--- src/rtl/i2c_xfer_seq_pkg.sv ---
// i2c_xfer_seq_pkg: i2c_master command codes, sequencer state encoding and response codes.
package i2c_xfer_seq_pkg;
    localparam logic [2:0] START_CMD   = 3'b000;
    localparam logic [2:0] WR_CMD      = 3'b001;
    localparam logic [2:0] RD_CMD      = 3'b010;
    localparam logic [2:0] STOP_CMD    = 3'b011;
    localparam logic [2:0] RESTART_CMD = 3'b100;

    // Each W_x state directly follows its ISS_x state in this encoding.
    localparam logic [3:0] S_IDLE      = 4'd0;
    localparam logic [3:0] S_ISS_START = 4'd1;
    localparam logic [3:0] S_W_START   = 4'd2;
    localparam logic [3:0] S_ISS_HDR   = 4'd3;
    localparam logic [3:0] S_W_HDR     = 4'd4;
    localparam logic [3:0] S_ISS_DATA  = 4'd5;
    localparam logic [3:0] S_W_DATA    = 4'd6;
    localparam logic [3:0] S_ISS_STOP  = 4'd7;
    localparam logic [3:0] S_W_STOP    = 4'd8;
    localparam logic [3:0] S_RESP      = 4'd9;

    localparam logic [1:0] ERR_OK        = 2'b00;
    localparam logic [1:0] ERR_NACK_HDR  = 2'b01;
    localparam logic [1:0] ERR_NACK_DATA = 2'b10;
    localparam logic [1:0] ERR_TIMEOUT   = 2'b11;
endpackage

--- src/rtl/i2c_xfer_seq_wdog.sv ---
// i2c_seq_wdog: per-operation watchdog; expire_o rises on the TIMEOUT_CYC-th enabled cycle since clear.
module i2c_seq_wdog #(
    parameter logic [19:0] TIMEOUT_CYC = 20'd200000
) (
    input  logic clk,
    input  logic reset,
    input  logic clr_i,
    input  logic en_i,
    output logic expire_o
);
    logic [19:0] cnt_q;

    // Cycle counter, restarted on every sequencer state change.
    always_ff @(posedge clk)
        if (!reset || clr_i) cnt_q <= '0;
        else if (en_i) cnt_q <= cnt_q + 20'd1;

    assign expire_o = en_i && (cnt_q == TIMEOUT_CYC - 20'd1);
endmodule

--- src/rtl/i2c_xfer_seq.sv ---
// i2c_xfer_seq: one register-access transaction (START, header, data, STOP) driven onto i2c_master.
// Optional I2C_SEQ_RETRY_EN: retry header NACKs up to MAX_RETRY times before reporting them.
module i2c_xfer_seq
    import i2c_xfer_seq_pkg::*;
#(
    parameter logic [15:0] DVSR        = 16'd125,
    parameter logic [19:0] TIMEOUT_CYC = 20'd200000
`ifdef I2C_SEQ_RETRY_EN
    ,
    parameter int          MAX_RETRY   = 2
`endif
) (
    input  logic        clk,
    input  logic        reset,
    input  logic        req_valid,
    output logic        req_ready,
    input  logic        req_rw,
    input  logic [6:0]  req_addr,
    input  logic [7:0]  req_reg,
    input  logic [15:0] req_wdata,
    output logic        rsp_valid,
    output logic [1:0]  rsp_err,
    output logic [15:0] rsp_rdata,
    output logic        busy,
    output logic [2:0]  m_cmd,
    output logic [15:0] m_din,
    output logic        m_wr_i2c,
    output logic [15:0] m_dvsr,
    input  logic        m_ready,
    input  logic        m_done_tick,
    input  logic        m_ack,
    input  logic [15:0] m_dout
);
    logic [3:0]  state_q, state_d;
    logic        rw_q, rw_d;
    logic [6:0]  addr_q, addr_d;
    logic [7:0]  reg_q, reg_d;
    logic [15:0] wdata_q, wdata_d, rdata_q, rdata_d, din_q, din_d;
    logic [1:0]  err_q, err_d;
    logic [2:0]  cmd_q, cmd_d;
    logic        wr_q, wr_d;
    logic        expire;
`ifdef I2C_SEQ_RETRY_EN
    logic [3:0]  retry_q, retry_d;
`endif

    i2c_seq_wdog #(.TIMEOUT_CYC(TIMEOUT_CYC)) u_wdog (
        .clk      (clk),
        .reset    (reset),
        .clr_i    (state_d != state_q),
        .en_i     (state_q != S_IDLE && state_q != S_RESP),
        .expire_o (expire)
    );

    // Next-state logic; wr_q is high only in the first W_x cycle, where the master's ready is still stale.
    always_comb begin
        state_d = state_q;
        rw_d    = rw_q;
        addr_d  = addr_q;
        reg_d   = reg_q;
        wdata_d = wdata_q;
        rdata_d = rdata_q;
        err_d   = err_q;
        cmd_d   = cmd_q;
        din_d   = din_q;
        wr_d    = 1'b0;
`ifdef I2C_SEQ_RETRY_EN
        retry_d = retry_q;
`endif
        case (state_q)
            S_IDLE: if (req_valid) begin
                state_d = S_ISS_START;
                rw_d    = req_rw;
                addr_d  = req_addr;
                reg_d   = req_reg;
                wdata_d = req_wdata;
                rdata_d = '0;
                err_d   = ERR_OK;
`ifdef I2C_SEQ_RETRY_EN
                retry_d = '0;
`endif
            end
            S_ISS_START, S_ISS_HDR, S_ISS_DATA, S_ISS_STOP: if (m_ready) begin
                state_d = state_q + 4'd1;
                wr_d    = 1'b1;
                cmd_d   = state_q == S_ISS_START ? START_CMD :
                          state_q == S_ISS_STOP  ? STOP_CMD  :
                          (state_q == S_ISS_DATA && rw_q) ? RD_CMD : WR_CMD;
                din_d   = state_q == S_ISS_HDR  ? {addr_q, rw_q, reg_q} :
                          state_q == S_ISS_DATA ? (rw_q ? 16'h0001 : wdata_q) : 16'h0000;
            end
            S_W_START: if (m_ready && !wr_q) state_d = S_ISS_HDR;
            S_W_HDR: if (m_done_tick) begin
                state_d = m_ack ? S_ISS_STOP : S_ISS_DATA;
                err_d   = m_ack ? ERR_NACK_HDR : err_q;
            end
            S_W_DATA: if (m_done_tick) begin
                state_d = S_ISS_STOP;
                rdata_d = rw_q ? m_dout : rdata_q;
                err_d   = (!rw_q && m_ack) ? ERR_NACK_DATA : err_q;
            end
            S_W_STOP: if (m_ready && !wr_q) begin
                state_d = S_RESP;
`ifdef I2C_SEQ_RETRY_EN
                if (err_q == ERR_NACK_HDR && retry_q < 4'(MAX_RETRY)) begin
                    state_d = S_ISS_START;
                    err_d   = ERR_OK;
                    retry_d = retry_q + 4'd1;
                end
`endif
            end
            default: state_d = S_IDLE;
        endcase
        if (expire) begin
            state_d = S_RESP;
            wr_d    = 1'b0;
            err_d   = err_q == ERR_OK ? ERR_TIMEOUT : err_q;
        end
    end

    // State and output registers with synchronous active-low reset.
    always_ff @(posedge clk) begin
        if (!reset) begin
            state_q <= S_IDLE;
            rw_q    <= 1'b0;
            addr_q  <= '0;
            reg_q   <= '0;
            wdata_q <= '0;
            rdata_q <= '0;
            err_q   <= ERR_OK;
            cmd_q   <= '0;
            din_q   <= '0;
            wr_q    <= 1'b0;
`ifdef I2C_SEQ_RETRY_EN
            retry_q <= '0;
`endif
        end else begin
            state_q <= state_d;
            rw_q    <= rw_d;
            addr_q  <= addr_d;
            reg_q   <= reg_d;
            wdata_q <= wdata_d;
            rdata_q <= rdata_d;
            err_q   <= err_d;
            cmd_q   <= cmd_d;
            din_q   <= din_d;
            wr_q    <= wr_d;
`ifdef I2C_SEQ_RETRY_EN
            retry_q <= retry_d;
`endif
        end
    end

    assign req_ready = state_q == S_IDLE;
    assign busy      = !req_ready;
    assign rsp_valid = state_q == S_RESP;
    assign rsp_err   = err_q;
    assign rsp_rdata = (rsp_valid && rw_q && err_q == ERR_OK) ? rdata_q : '0;
    assign m_cmd     = cmd_q;
    assign m_din     = din_q;
    assign m_wr_i2c  = wr_q;
    assign m_dvsr    = DVSR;
endmodule

--- config.mk ---
export PLATFORM = ihp-sg13g2
export DESIGN_NAME = i2c_xfer_seq
export DESIGN_NICKNAME = d
export VERILOG_FILES = /design/src/rtl/i2c_xfer_seq_pkg.sv /design/src/rtl/i2c_xfer_seq_wdog.sv /design/src/rtl/i2c_xfer_seq.sv
export SDC_FILE = /design/constraint.sdc
export NUM_CORES = 1
export LEC_CHECK = 0
export BUFFER_PORTS_ARGS = -buffer_cell sg13g2_buf_2
export CORE_ASPECT_RATIO = 0.6
export CORE_MARGIN = 22
export CORE_UTILIZATION = 51
export CTS_BUF_LIST = sg13g2_buf_2
export CTS_CLUSTER_DIAMETER = 100
export DETAILED_ROUTE_END_ITERATION = 12
export MAX_ROUTING_LAYER = Metal4
export PLACE_DENSITY = 0.78
export SYNTH_ARGS = -nofsm -noshare
export SYNTH_HDL_FRONTEND = slang
export SYNTH_SLANG_ARGS = --single-unit
--- constraint.sdc ---
create_clock -name clk -period 1.44 [get_ports clk]
set_clock_uncertainty 0.2 [all_clocks]
set_input_delay 0.216 -clock clk [delete_from_list [all_inputs] [get_ports clk]]
set_output_delay 0.216 -clock clk [all_outputs]
set_load 0.005 [all_outputs]
==> metrics.md, run 1 <==
| Metric | Value |
|---|---|
| Power consumption | 5.40 mW |
| Clock tree buffer depth | 2 |
| Routability cong. | 0.650 |
| Largest vdd supply drop | between 0.005 and 0.006 V |
| Post-synthesis cell type count | 33 |
| Post-synthesis share of cell area spent on xor and xnor gates | 0.0367 |
| Clock tree from TritonCTS | done |
| Vias per inst | 5.90 |
| Unrepaired setup endpoints after global routing | true |
| Total iterations of the first detailed-routing run | 5 |
| Clock tree sinks | just over 90 |
| Via count of the first global-routing pass | 4907 |
| Final number of setup-violating endpoints | between 100 and 150 |
| Global-route wire length before repair | 33500 um |
| Share of layout cells above drive strength 1 | 0.243 |
| Combinational share of power | 0.180 |
| Area leader, netlist | dfrbpq_1 |
| Initial antenna violation count | 0 |
| Final critical delay including setup and external delays | 1.88 ns |
| Flip-flop and latch count after synthesis | 93 |
| Number of max-fanout violations in the final report | 1 |
| Synthesized area | 0.00869 mm^2 |
| Top cells by area in the synthesized netlist | dfrbpq_1 52%, and2_1 7.5%, mux2_1 6.7%, and4_1 4.0%, a22oi_1 3.9% |
| Violated checks | fanout limit, setup timing |
| Share of the synthesized area in compound gates (AO/OA/AOI/OAI) | 0.0848 |
| Total global routing overflow | 0 |
| Max-cap check violation count | 0 |
| Count of buffers from port buffering | 93 |
| DRC Markers | 0 |
| Floorplan row count | 26 |
| Reg clk slew, reported paths | roughly 0.10 ns |
| Area growth from synthesis to layout | 50.7% |
| Post-synthesis share of cell area spent on and, or, nand and nor gates | 0.221 |
| Sequential-to-total area share from yosys stat | 0.524 |
| Number of CTS-inserted buffers | 17 |
| Power density cells | 412 mW/mm^2 |
| Multiplexer share of the synthesized area | 0.0668 |
| Clock network power share | 0.151 |
| Upper clock frequency limit | 532 MHz |
| Hold Vio Cnt, Final | 0 |
| CP startpoint | state_q[0] |
| Net Sw Frac | 0.186 |
| Element type at the critical path end | flop |
| Detailed Route WL | around 25000 um |
| Count of pins over their slew limit | 0 |
| Multi-input gate area in the final layout | between 0.003 and 0.004 mm^2 |
| Core outline area | about 0.017 mm^2 |
| Detailed-placement wirelength estimate | roughly 15000 um |
| GR Util All Layers | 0.131 |
| Placed standard-cell area | between 0.01 and 0.015 mm^2 |
| Max_slew headroom | 0.921 |
| CTS Root Buffer Type | buf_2 |
| Total number of tap cells | 0 |
| Overall die height | approximately 150 um |
| 1st-iter DRT viols | roughly 430 |
| Post-Synthesis Mean Instance Area | around 18 um^2 |
| Run status | finished with violations |
| Overall die width | ~210 um |
| Post-Route Utilization | 0.794 |
| Top-area cell type share of the netlist area | 0.524 |
| Fillers | 568 |
| Launching point of the worst reg2reg path | state_q[0] |
| Worst hold path startpoint | m_ack |
| Final setup margin | -0.441 ns |
| Ports | 111 |
| Final antenna diode count | 0 |
| Minimum setup slack after placement | -0.252 ns |
| Maximum number of pins on one net before global-route repair | 17 |
| Synth Flop Type | dfrbpq_1 |
| Worst min-delay path class | input pin to flop |
| Final ANT Viol Nets | 0 |
| Startpoint type of the worst setup path | flop |
| Req. time, crit path | around 1.4 ns |
| Sequential cell area in the final layout | 0.00456 mm^2 |
| Pin slew with the least headroom to its limit | between 0.15 and 0.2 ns |
| Area of all placed cells without fillers | about 0.013 mm^2 |
| Worst Path Arrival | between 1.5 and 2 ns |
| Final net count | between 900 and 1000 |
| Post-route fraction of the period consumed by the critical path | 1.31 |
| Number of levels in the clock H-tree | 4 |
| Leakage power of the design | around 340 nW |
| Most frequent cells after synthesis | 93 x dfrbpq_1, 72 x and2_1, 34 x buf_1 |
| Total number of vias | slightly above 5000 |
| Syn Inst Count | roughly 500 |
| Overall die area | about 0.031 mm^2 |
| Synth Warn # | 1 |
| Skew-Pair Late Insertion Delay | 0.37 ns |
| Sequential share of power | 0.669 |
| Highest net fanout along the worst path | 5 |
| Combinational family with the most area after synthesis | simple AND/OR/NAND/NOR gates |
| Starting density of the core | 0.526 |
| WL/cell | approximately 29 um |
| Most common cell in the netlist | dfrbpq_1 |
| NetSw | 1.01 mW |
| Classification of the worst setup path | flop to flop |
| Internal power contribution | about 4.4 mW |
-- cells by family after synthesis --
family,Yosys count
xor gates and xnor gates,22
buffers and inverters,68
and+or+nand+nor,198
DFF,93
other,2
muxes,32
AOI/OAI and AO/OA,71
-- metrics by stage --
step           hold WS, ns  instances  setup TNS [ns]
2_1_floorplan       0.0803        594               0
3_3_place_gp        0.0937        735          -12.58
3_5_place_dp        0.0967        735          -13.58
4_1_cts             0.0646        841          -19.46
5_1_grt             0.0966        857          -40.11
6_report            0.0950        857          -31.95
-- final timing paths --
path	end	slack (ns)	depth (start not counted)
worst min register to register	m_cmd[0]	0.12	2
worst max-delay path	rsp_err[0]	-0.44	10
worst max register to register	rsp_err[0]	-0.44	10
worst min-delay path	state_q[1]	0.09	6
-- worst max-delay path: stages, from the launching register on --
cell and delay [ns]:
dfrbpq_2 0.22, buf_2 0.08, buf_8 0.07, xnor2_1 0.15, a21oi_2 0.14, buf_1 0.12, nand4_1 0.18, buf_2 0.17
buf_8 0.09, mux2_1 0.13, a221oi_1 0.15
-- power groups by stage --
stage / combinational (mW) / sequential, mW / clock (mW)
after CTS: 0.790 / 3.61 / 0.800
final: 0.973 / 3.61 / 0.814
after global routing: 1.02 / 3.61 / 0.901
after global placement: 0.534 / 3.68 / 0
after detailed placement: 0.550 / 3.68 / 0
after floorplan: 0.344 / 3.67 / 0
-- metal layers --
layer   track usage  vias to the layer above  routed length [um]
Metal2        0.235                     2389               13100
Metal5            -                        -                   0
Metal3        0.145                      286               10100
Metal4      0.00703                        0                1820
Metal1            -                     2379                   -
-- what timing repair did --
action,4_1_cts,5_1_grt
setup buffers,41,26
setup endpoints to repair,104,112
cloned,0,0
hold buffers,49,0
pin swaps,56,50
hold endpoints to repair,55,0
resized for setup,69,49
-- registers in the layout (all words and copies together) (netlist names) --
| signal | flops |
|---|---|
| rsp_err | 2 |
| addr_q | 7 |
| reg_q | 8 |
| u_wdog.cnt_q | 20 |
| m_din | 16 |
| rw_q | 1 |
| wdata_q | 16 |
| m_wr_i2c | 1 |
| rdata_q | 16 |
| state_q | 4 |
| m_cmd | 2 |
-- cells in the final DEF, fill, tap and decap left out, types with 2 or more instances in the layout --
cell           synthesis  final
nor2b_1                3      3
nor3_2                 2      4
tielo                  1     11
nor2_1                29     25
buf_2                 17    131
a21oi_1               12      7
buf_1                 34     91
nor2_2                 1      5
a221oi_1               5      5
dfrbpq_1              93     89
nand3_1                7      7
or3_1                  2      2
nand2_2                0      4
tiehi                  1     99
nor4_2                 2      4
nand2_1               28     24
xor2_1                 3      3
buf_16                 0     12
dlygate4sd3_1          0     49
nand3b_1               3      3
and4_1                24     23
and3_1                 2      2
dfrbpq_2               0      4
a21o_1                 3      2
buf_8                  1     34
nand4_1               12     12
mux2_1                32     32
a22oi_1               31     31
a21oi_2                0      5
o21ai_1               20     20
nand2b_1               4      3
and2_1                72     71
xnor2_1               19     19
inv_1                 10     13
-- cell type report --
cell class                      count  area share
Sequential cell                    93       0.348
Timing Repair Buffer              301       0.294
Multi-Input combinational cell    323       0.279
Tie cell                          110      0.0609
Clock buffer                       17      0.0118
Inverter                           10     0.00415
Clock inverter                      3     0.00125
(Power assumes the default switching activity.)
==> run 2: changes to the inputs <==
--- a/config.mk
+++ b/config.mk
@@ -8,12 +8,12 @@
 export BUFFER_PORTS_ARGS = -buffer_cell sg13g2_buf_2
 export CORE_ASPECT_RATIO = 0.6
 export CORE_MARGIN = 22
-export CORE_UTILIZATION = 51
+export CORE_UTILIZATION = 61
 export CTS_BUF_LIST = sg13g2_buf_2
 export CTS_CLUSTER_DIAMETER = 100
 export DETAILED_ROUTE_END_ITERATION = 12
 export MAX_ROUTING_LAYER = Metal4
-export PLACE_DENSITY = 0.78
+export PLACE_DENSITY = 0.88
 export SYNTH_ARGS = -nofsm -noshare
 export SYNTH_HDL_FRONTEND = slang
 export SYNTH_SLANG_ARGS = --single-unit
==> constraint.sdc (replaced) <==
create_clock -name clk -period 2.4 [get_ports clk]
set_clock_uncertainty 0.2 [all_clocks]
set_input_delay 0.36 -clock clk [delete_from_list [all_inputs] [get_ports clk]]
set_output_delay 0.36 -clock clk [all_outputs]
set_load 0.005 [all_outputs]
==> metrics.md, run 2 (synthesis gave the netlist of run 1 again) <==
| Metric | Value |
|---|---|
| Minimum setup slack after placement | 0.511 ns (+0.762 ns) |
| Number of max-fanout violations in the final report | 1 (unchanged) |
| Area growth from synthesis to layout | 20.9% |
| Maximum number of pins on one net before global-route repair | 17 (unchanged) |
| Final critical delay including setup and external delays | around 2.2 ns |
| Max_slew headroom | 0.827 (-0.0942) |
| Final number of setup-violating endpoints | 0 (-100%) |
| Global routing's busiest layer | Metal2 |
| Clock tree sinks | 93 (unchanged) |
| Cell repeated most along the worst path | buf_1 |
| Sum of buffers and inverters on the critical path | 3 (-2) |
| GR Util All Layers | 0.123 (-0.00801) |
| Largest vdd supply drop | 0.00416 V (-23%) |
| Detailed Route WL | 17800 um (-29%) |
| Metal3 track utilization from global routing | 0.151 (+0.00525) |
| Element type at the critical path end | output port |
| Leading cell type in the layout, fill and taps excluded | buf_2 |
| Overall die width | 198 um (-6.8%) |
| Top library cells by usage in the layout, fill and taps aside | 110 x buf_2, 99 x tiehi, 93 x dfrbpq_1, 72 x and2_1, 46 x buf_1 |
| Count of buffers from port buffering | 93 (unchanged) |
| Ports | 111 (unchanged) |
| Clock tree from TritonCTS | done |
| Total number of vias | 3879 (-23%) |
| Violated checks | fanout limit |
| Worst path depth | 7 (-3) |
| Overall die height | 136 um (-6.0%) |
| Via count of the first global-routing pass | 4145 (-16%) |
| Initial antenna violation count | 0 (unchanged) |
| Total number of tap cells | 0 (unchanged) |
| Final net count | 760 (-16%) |
| Cells on worst reg2reg path | 7 (-3) |
| Largest stage delay on the critical path | 0.28 ns (+0.06 ns) |
| Reg clk slew, reported paths | 0.07 ns (-0.03 ns) |
| Largest register FFs | 20 (unchanged) |
| Pin slew with the least headroom to its limit | 0.434 ns (+0.236 ns) |
| Worst min-delay path class | input pin to flop |
| Post-cts resize count | 0 (-100%) |
| Starting density of the core | 0.624 (+0.0973) |
| Number of CTS-inserted buffers | 17 (unchanged) |
| Slowest-stage cell, CP | dfrbpq_1 |
| Hold Vio Cnt, Final | 0 (unchanged) |
| Most flop-heavy register | u_wdog.cnt_q |
| Classification of the worst setup path | flop to output port |
| Worst hold path stage count | 3 (-3) |
| Global-route wire length before repair | 26800 um (-20%) |
| Highest net fanout along the worst path | 8 (+3) |
| Share of layout cells above drive strength 1 | 0.163 (-0.0800) |
| Final setup margin | 0.173 ns (+0.615 ns) |
| Req. time, crit path | 1.84 ns (+0.40 ns) |
| Post-CTS setup repair buffer count | 0 (-100%) |
| Post-route fraction of the period consumed by the critical path | 0.928 |
| Setup total negative slack | 0 ns (+31.95 ns) |
| Core outline area | 0.0139 mm^2 (-16%) |
| CTS Root Buffer Type | buf_2 |
| Delay-heaviest family, CP | simple AND/OR/NAND/NOR gates |
| Number of levels in the clock H-tree | 4 (unchanged) |
| Unrepaired setup endpoints after global routing | false |
| Worst Path Arrival | 1.67 ns (-0.22 ns) |
| Total iterations of the first detailed-routing run | 4 (-1) |
| Count of pins over their slew limit | 0 (unchanged) |
| Detailed-placement wirelength estimate | 14300 um (-6.1%) |
| WL/cell | 25.2 um (-14%) |
| Run status | finished with violations |
| Metal4 track demand over resource | 0 (-0.00703) |
| Clock tree buffer depth | 2 (unchanged) |
| Reg2reg setup slack | 0.45 ns (+0.89 ns) |
| Power density cells | 278 mW/mm^2 (-33%) |
| Grt Metal2 use | 0.207 (-0.0278) |
| Floorplan row count | 24 (-7.7%) |
| Max-cap check violation count | 0 (unchanged) |
| Overall die area | 0.0270 mm^2 (-12%) |
| Upper clock frequency limit | about 450 MHz |
| Vias per inst | 5.49 (-7.0%) |
| Total global routing overflow | 0 (unchanged) |
| Fillers | 622 (+9.5%) |
| Cell-by-cell trace of the critical path | buf_1 > nand2b_1 > nor2_1 > and4_1 > buf_1 > and2_1 > buf_2 |
| DRC Markers | 0 (unchanged) |
| Routability cong. | 0.679 (+4.5%) |
| Final ANT Viol Nets | 0 (unchanged) |
| Skew-Pair Late Insertion Delay | 0.34 ns (-0.03 ns) |
| 1st-iter DRT viols | 208 (-51%) |
| Startpoint type of the worst setup path | flop |
| Power consumption | 2.92 mW (-46%) |
| Leakage power of the design | 268 nW (-22%) |
| Final antenna diode count | 0 (unchanged) |
## run 2: changes by cell type in the layout (fill, tap and decap cells not counted), sizes merged
cell,before,now
dlygate4sd3,49,12
buf,269,156
## run 2: area by class of cell
| cell class | count | area [um^2] | area share |
|---|---|---|---|
| tie cells | 110 | 798 | 0.0760 |
| inverters | 10 | 54.4 | 0.00518 |
| flip-flops and latches | 93 | 4560 | 0.434 |
| clock inverters | 3 | 16.3 | 0.00155 |
| repair buffers | 151 | 1370 | 0.131 |
| multi-input cells | 323 | 3560 | 0.338 |
| clock buffers | 17 | 154 | 0.0147 |
## run 2: routing by layer
layer,vias to the layer above,wire length [um]
Metal1,2062,-
Metal2,1733,9000
Metal3,84,8450
Metal4,0,383
Metal5,-,0
## run 2: path summary, 6_finish.rpt
path                   start       endpoint
hold / removal     m_dout[4]     rdata_q[4]
setup / recovery  state_q[3]  rsp_rdata[14]
hold reg to reg   rdata_q[8]     rdata_q[8]
setup reg to reg  state_q[2]    rdata_q[14]
## run 2: report_power, final
part	total, mW	internal [mW]	switching, mW
registers	2.17	2.15	0.0244
clock network	0.457	0.142	0.315
logic	0.296	0.139	0.157
## run 2: repair_timing
item                                   in CTS  in global routing
endpoints found under the hold margin       5                  7
setup endpoints to repair                   0                  0
hold buffers                                5                  7
## run 2: per-stage QoR
stage               area, um^2  hold WS, ns   util  instances
global placement         10100       0.0925  0.728        675
CTS                      10400     0.000693  0.746        700
finish                   10500       0.0232  0.754        707
global route             10500      0.00433  0.754        707
floorplan                 9480       0.0803      -        594
detailed placement       10100       0.0964  0.728        675
## run 2: worst min-delay path, delay by kind of cell
| family | cells | cell delay (ns) |
|---|---|---|
| buffers and inverters | 1 | 0.06 |
| AOI/OAI and AO/OA | 1 | 0.07 |
| and+or+nand+nor | 1 | 0.04 |
==> run 3: changes to the inputs <==
--- a/config.mk
+++ b/config.mk
@@ -8,12 +8,11 @@
 export BUFFER_PORTS_ARGS = -buffer_cell sg13g2_buf_2
 export CORE_ASPECT_RATIO = 0.6
 export CORE_MARGIN = 22
-export CORE_UTILIZATION = 61
-export CTS_BUF_LIST = sg13g2_buf_2
+export CORE_UTILIZATION = 59
 export CTS_CLUSTER_DIAMETER = 100
 export DETAILED_ROUTE_END_ITERATION = 12
 export MAX_ROUTING_LAYER = Metal4
-export PLACE_DENSITY = 0.88
+export PLACE_DENSITY = 0.85
 export SYNTH_ARGS = -nofsm -noshare
 export SYNTH_HDL_FRONTEND = slang
 export SYNTH_SLANG_ARGS = --single-unit
==> metrics.md, run 3 (synthesis gave the netlist of run 1 again) <==
| Metric | Value |
|---|---|
| Max-cap check violation count | 0 (unchanged) |
| Post-route fraction of the period consumed by the critical path | 0.883 (-0.0444) |
| Most flop-heavy register | u_wdog.cnt_q |
| Ports | 111 (unchanged) |
| Total number of vias | 3865 (-0.36%) |
| Overall die width | 201 um (+1.3%) |
| Hold Vio Cnt, Final | 0 (unchanged) |
| Worst Path Arrival | 1.56 ns (-0.11 ns) |
| Maximum number of pins on one net before global-route repair | 17 (unchanged) |
| Power density cells | 360 mW/mm^2 (+29%) |
| Final Non-Filler Cells | 695 (-1.7%) |
| Core outline area | 0.0142 mm^2 (+1.9%) |
| Classification of the worst setup path | flop to output port |
| Initial antenna violation count | 0 (unchanged) |
| Final antenna diode count | 0 (unchanged) |
| Net Sw Frac | 0.160 (-0.00985) |
| Fillers | 557 (-10%) |
| Max_slew headroom | 0.843 (+0.0168) |
| Post-CTS setup repair buffer count | 0 (unchanged) |
| Setup total negative slack | 0 ns (unchanged) |
| Leading cell type in the layout, fill and taps excluded | tiehi |
| Count of hold buffers inserted by post-cts repair | 0 (-5) |
| Power consumption | 3.93 mW (+34%) |
| Vias per inst | 5.56 (+1.4%) |
| Pin slew with the least headroom to its limit | 0.392 ns (-0.0420 ns) |
| Internal power contribution | 3.30 mW (+36%) |
| Final net count | 748 (-1.6%) |
| Clock tree sinks | 93 (unchanged) |
| Minimum setup slack after placement | 0.560 ns (+0.0497 ns) |
| CTS Root Buffer Type | buf_8 |
| Unrepaired setup endpoints after global routing | false |
| Routability cong. | 0.665 (-2.1%) |
| Floorplan row count | 24 (unchanged) |
| Startpoint type of the worst setup path | flop |
| Req. time, crit path | 1.84 ns (about the same) |
| Number of CTS-inserted buffers | 17 (unchanged) |
| Largest vdd supply drop | 0.0111 V (+170%) |
| NetSw | 629 uW (+27%) |
| Total iterations of the first detailed-routing run | 4 (unchanged) |
| WL/cell | 25.8 um (+2.2%) |
| Final setup margin | 0.280 ns (+0.106 ns) |
| Post-Route Utilization | 0.768 (+0.0142) |
| Via count of the first global-routing pass | 4169 (+0.58%) |
| Run status | finished with violations |
| Leakage power of the design | 286 nW (+6.6%) |
| Total number of tap cells | 0 (unchanged) |
| Final ANT Viol Nets | 0 (unchanged) |
| Highest net fanout along the worst path | 8 (unchanged) |
| Starting density of the core | 0.612 (-0.0115) |
| 1st-iter DRT viols | 149 (-28%) |
| Final number of setup-violating endpoints | 0 (unchanged) |
| Violated checks | fanout limit |
| Share of layout cells above drive strength 1 | 0.165 (+0.00281) |
| Reg clk slew, reported paths | 0.03 ns (-0.04 ns) |
| Skew-Pair Late Insertion Delay | 0.30 ns (-0.04 ns) |
| Number of max-fanout violations in the final report | 1 (unchanged) |
| Count of pins over their slew limit | 0 (unchanged) |
| Overall die area | 0.0277 mm^2 (+2.5%) |
| Clock network power share | 0.369 (+0.213) |
| Detailed-placement wirelength estimate | 14300 um (-0.55%) |
| Upper clock frequency limit | 472 MHz (+5.0%) |
| Combinational share of power | 0.073 (-0.028) |
| Largest register FFs | 20 (unchanged) |
| Post-cts resize count | 0 (unchanged) |
| Overall die height | 138 um (+1.1%) |
| GR Util All Layers | 0.121 (-0.00194) |
| Placed standard-cell area | 0.0101 mm^2 (unchanged) |
| Sequential share of power | 0.558 (-0.184) |
| Final critical delay including setup and external delays | 2.12 ns (-0.106 ns) |
| Clock tree buffer depth | 2 (unchanged) |
| Post-Place Cells | 675 (unchanged) |
| Clock tree from TritonCTS | done |
| Detailed Route WL | 17900 um (+0.50%) |
| Element type at the critical path end | output port |
| Area of all placed cells without fillers | 0.0109 mm^2 (+3.8%) |
| Area growth from synthesis to layout | 25.5% |
| Count of buffers from port buffering | 93 (unchanged) |
| Worst min-delay path class | input pin to flop |
| Total global routing overflow | 0 (unchanged) |
| Top library cells by usage in the layout, fill and taps aside | 99 x tiehi, 93 x dfrbpq_1, 93 x buf_2, 72 x and2_1, 46 x buf_1 |
| Worst hold slack after final layout | 0.0648 ns (+0.0416 ns) |
| Number of levels in the clock H-tree | 4 (unchanged) |
| Global-route wire length before repair | 27500 um (+2.5%) |
| DRC Markers | 0 (unchanged) |
[run 3: cell count changes in the layout (fill, tap and decap cells not counted), sizes merged]
cell / before / now
dlygate4sd3: 12 / 0
[run 3: layer usage]
metal	part of all wire	track usage	wire length (um)
Metal2	0.51	0.207	9180
Metal3	0.47	0.148	8400
Metal4	0.020	0	353
Metal5	0	-	0
[run 3: final timing paths]
kind / startpoint / end / slack (ns) / depth (start not counted)
max: state_q[0] / rsp_rdata[14] / 0.28 / 7
min: m_dout[13] / rdata_q[13] / 0.06 / 3
max reg2reg: state_q[3] / rdata_q[12] / 0.54 / 7
min reg2reg: rdata_q[15] / rdata_q[15] / 0.11 / 2
[run 3: layout make-up]
class | instances | area, um^2 | area share
Inverter | 10 | 54.4 | 0.00499
Multi-Input combinational cell | 323 | 3560 | 0.326
Tie cell | 110 | 798 | 0.0732
Sequential cell | 93 | 4560 | 0.418
Clock buffer | 17 | 749 | 0.0687
Timing Repair Buffer | 139 | 1180 | 0.108
Clock inverter | 3 | 16.3 | 0.00150
[run 3: power by group through the flow]
| stage | combinational (mW) | clock (mW) | sequential (mW) |
|---|---|---|---|
| 5_1_grt | 0.316 | 1.52 | 2.20 |
| 3_3_place_gp | 0.267 | 0 | 2.21 |
| 4_1_cts | 0.279 | 1.47 | 2.19 |
| 2_1_floorplan | 0.206 | 0 | 2.20 |
| 6_report | 0.286 | 1.45 | 2.19 |
| 3_5_place_dp | 0.275 | 0 | 2.21 |
[run 3: worst max-delay path, cell delays in order (launching register included)]
cell      delay [ns]
dfrbpq_1        0.20
buf_1           0.16
nand2b_1        0.14
nor2_1          0.14
and4_1          0.28
buf_1           0.16
and2_1          0.11
buf_2           0.07
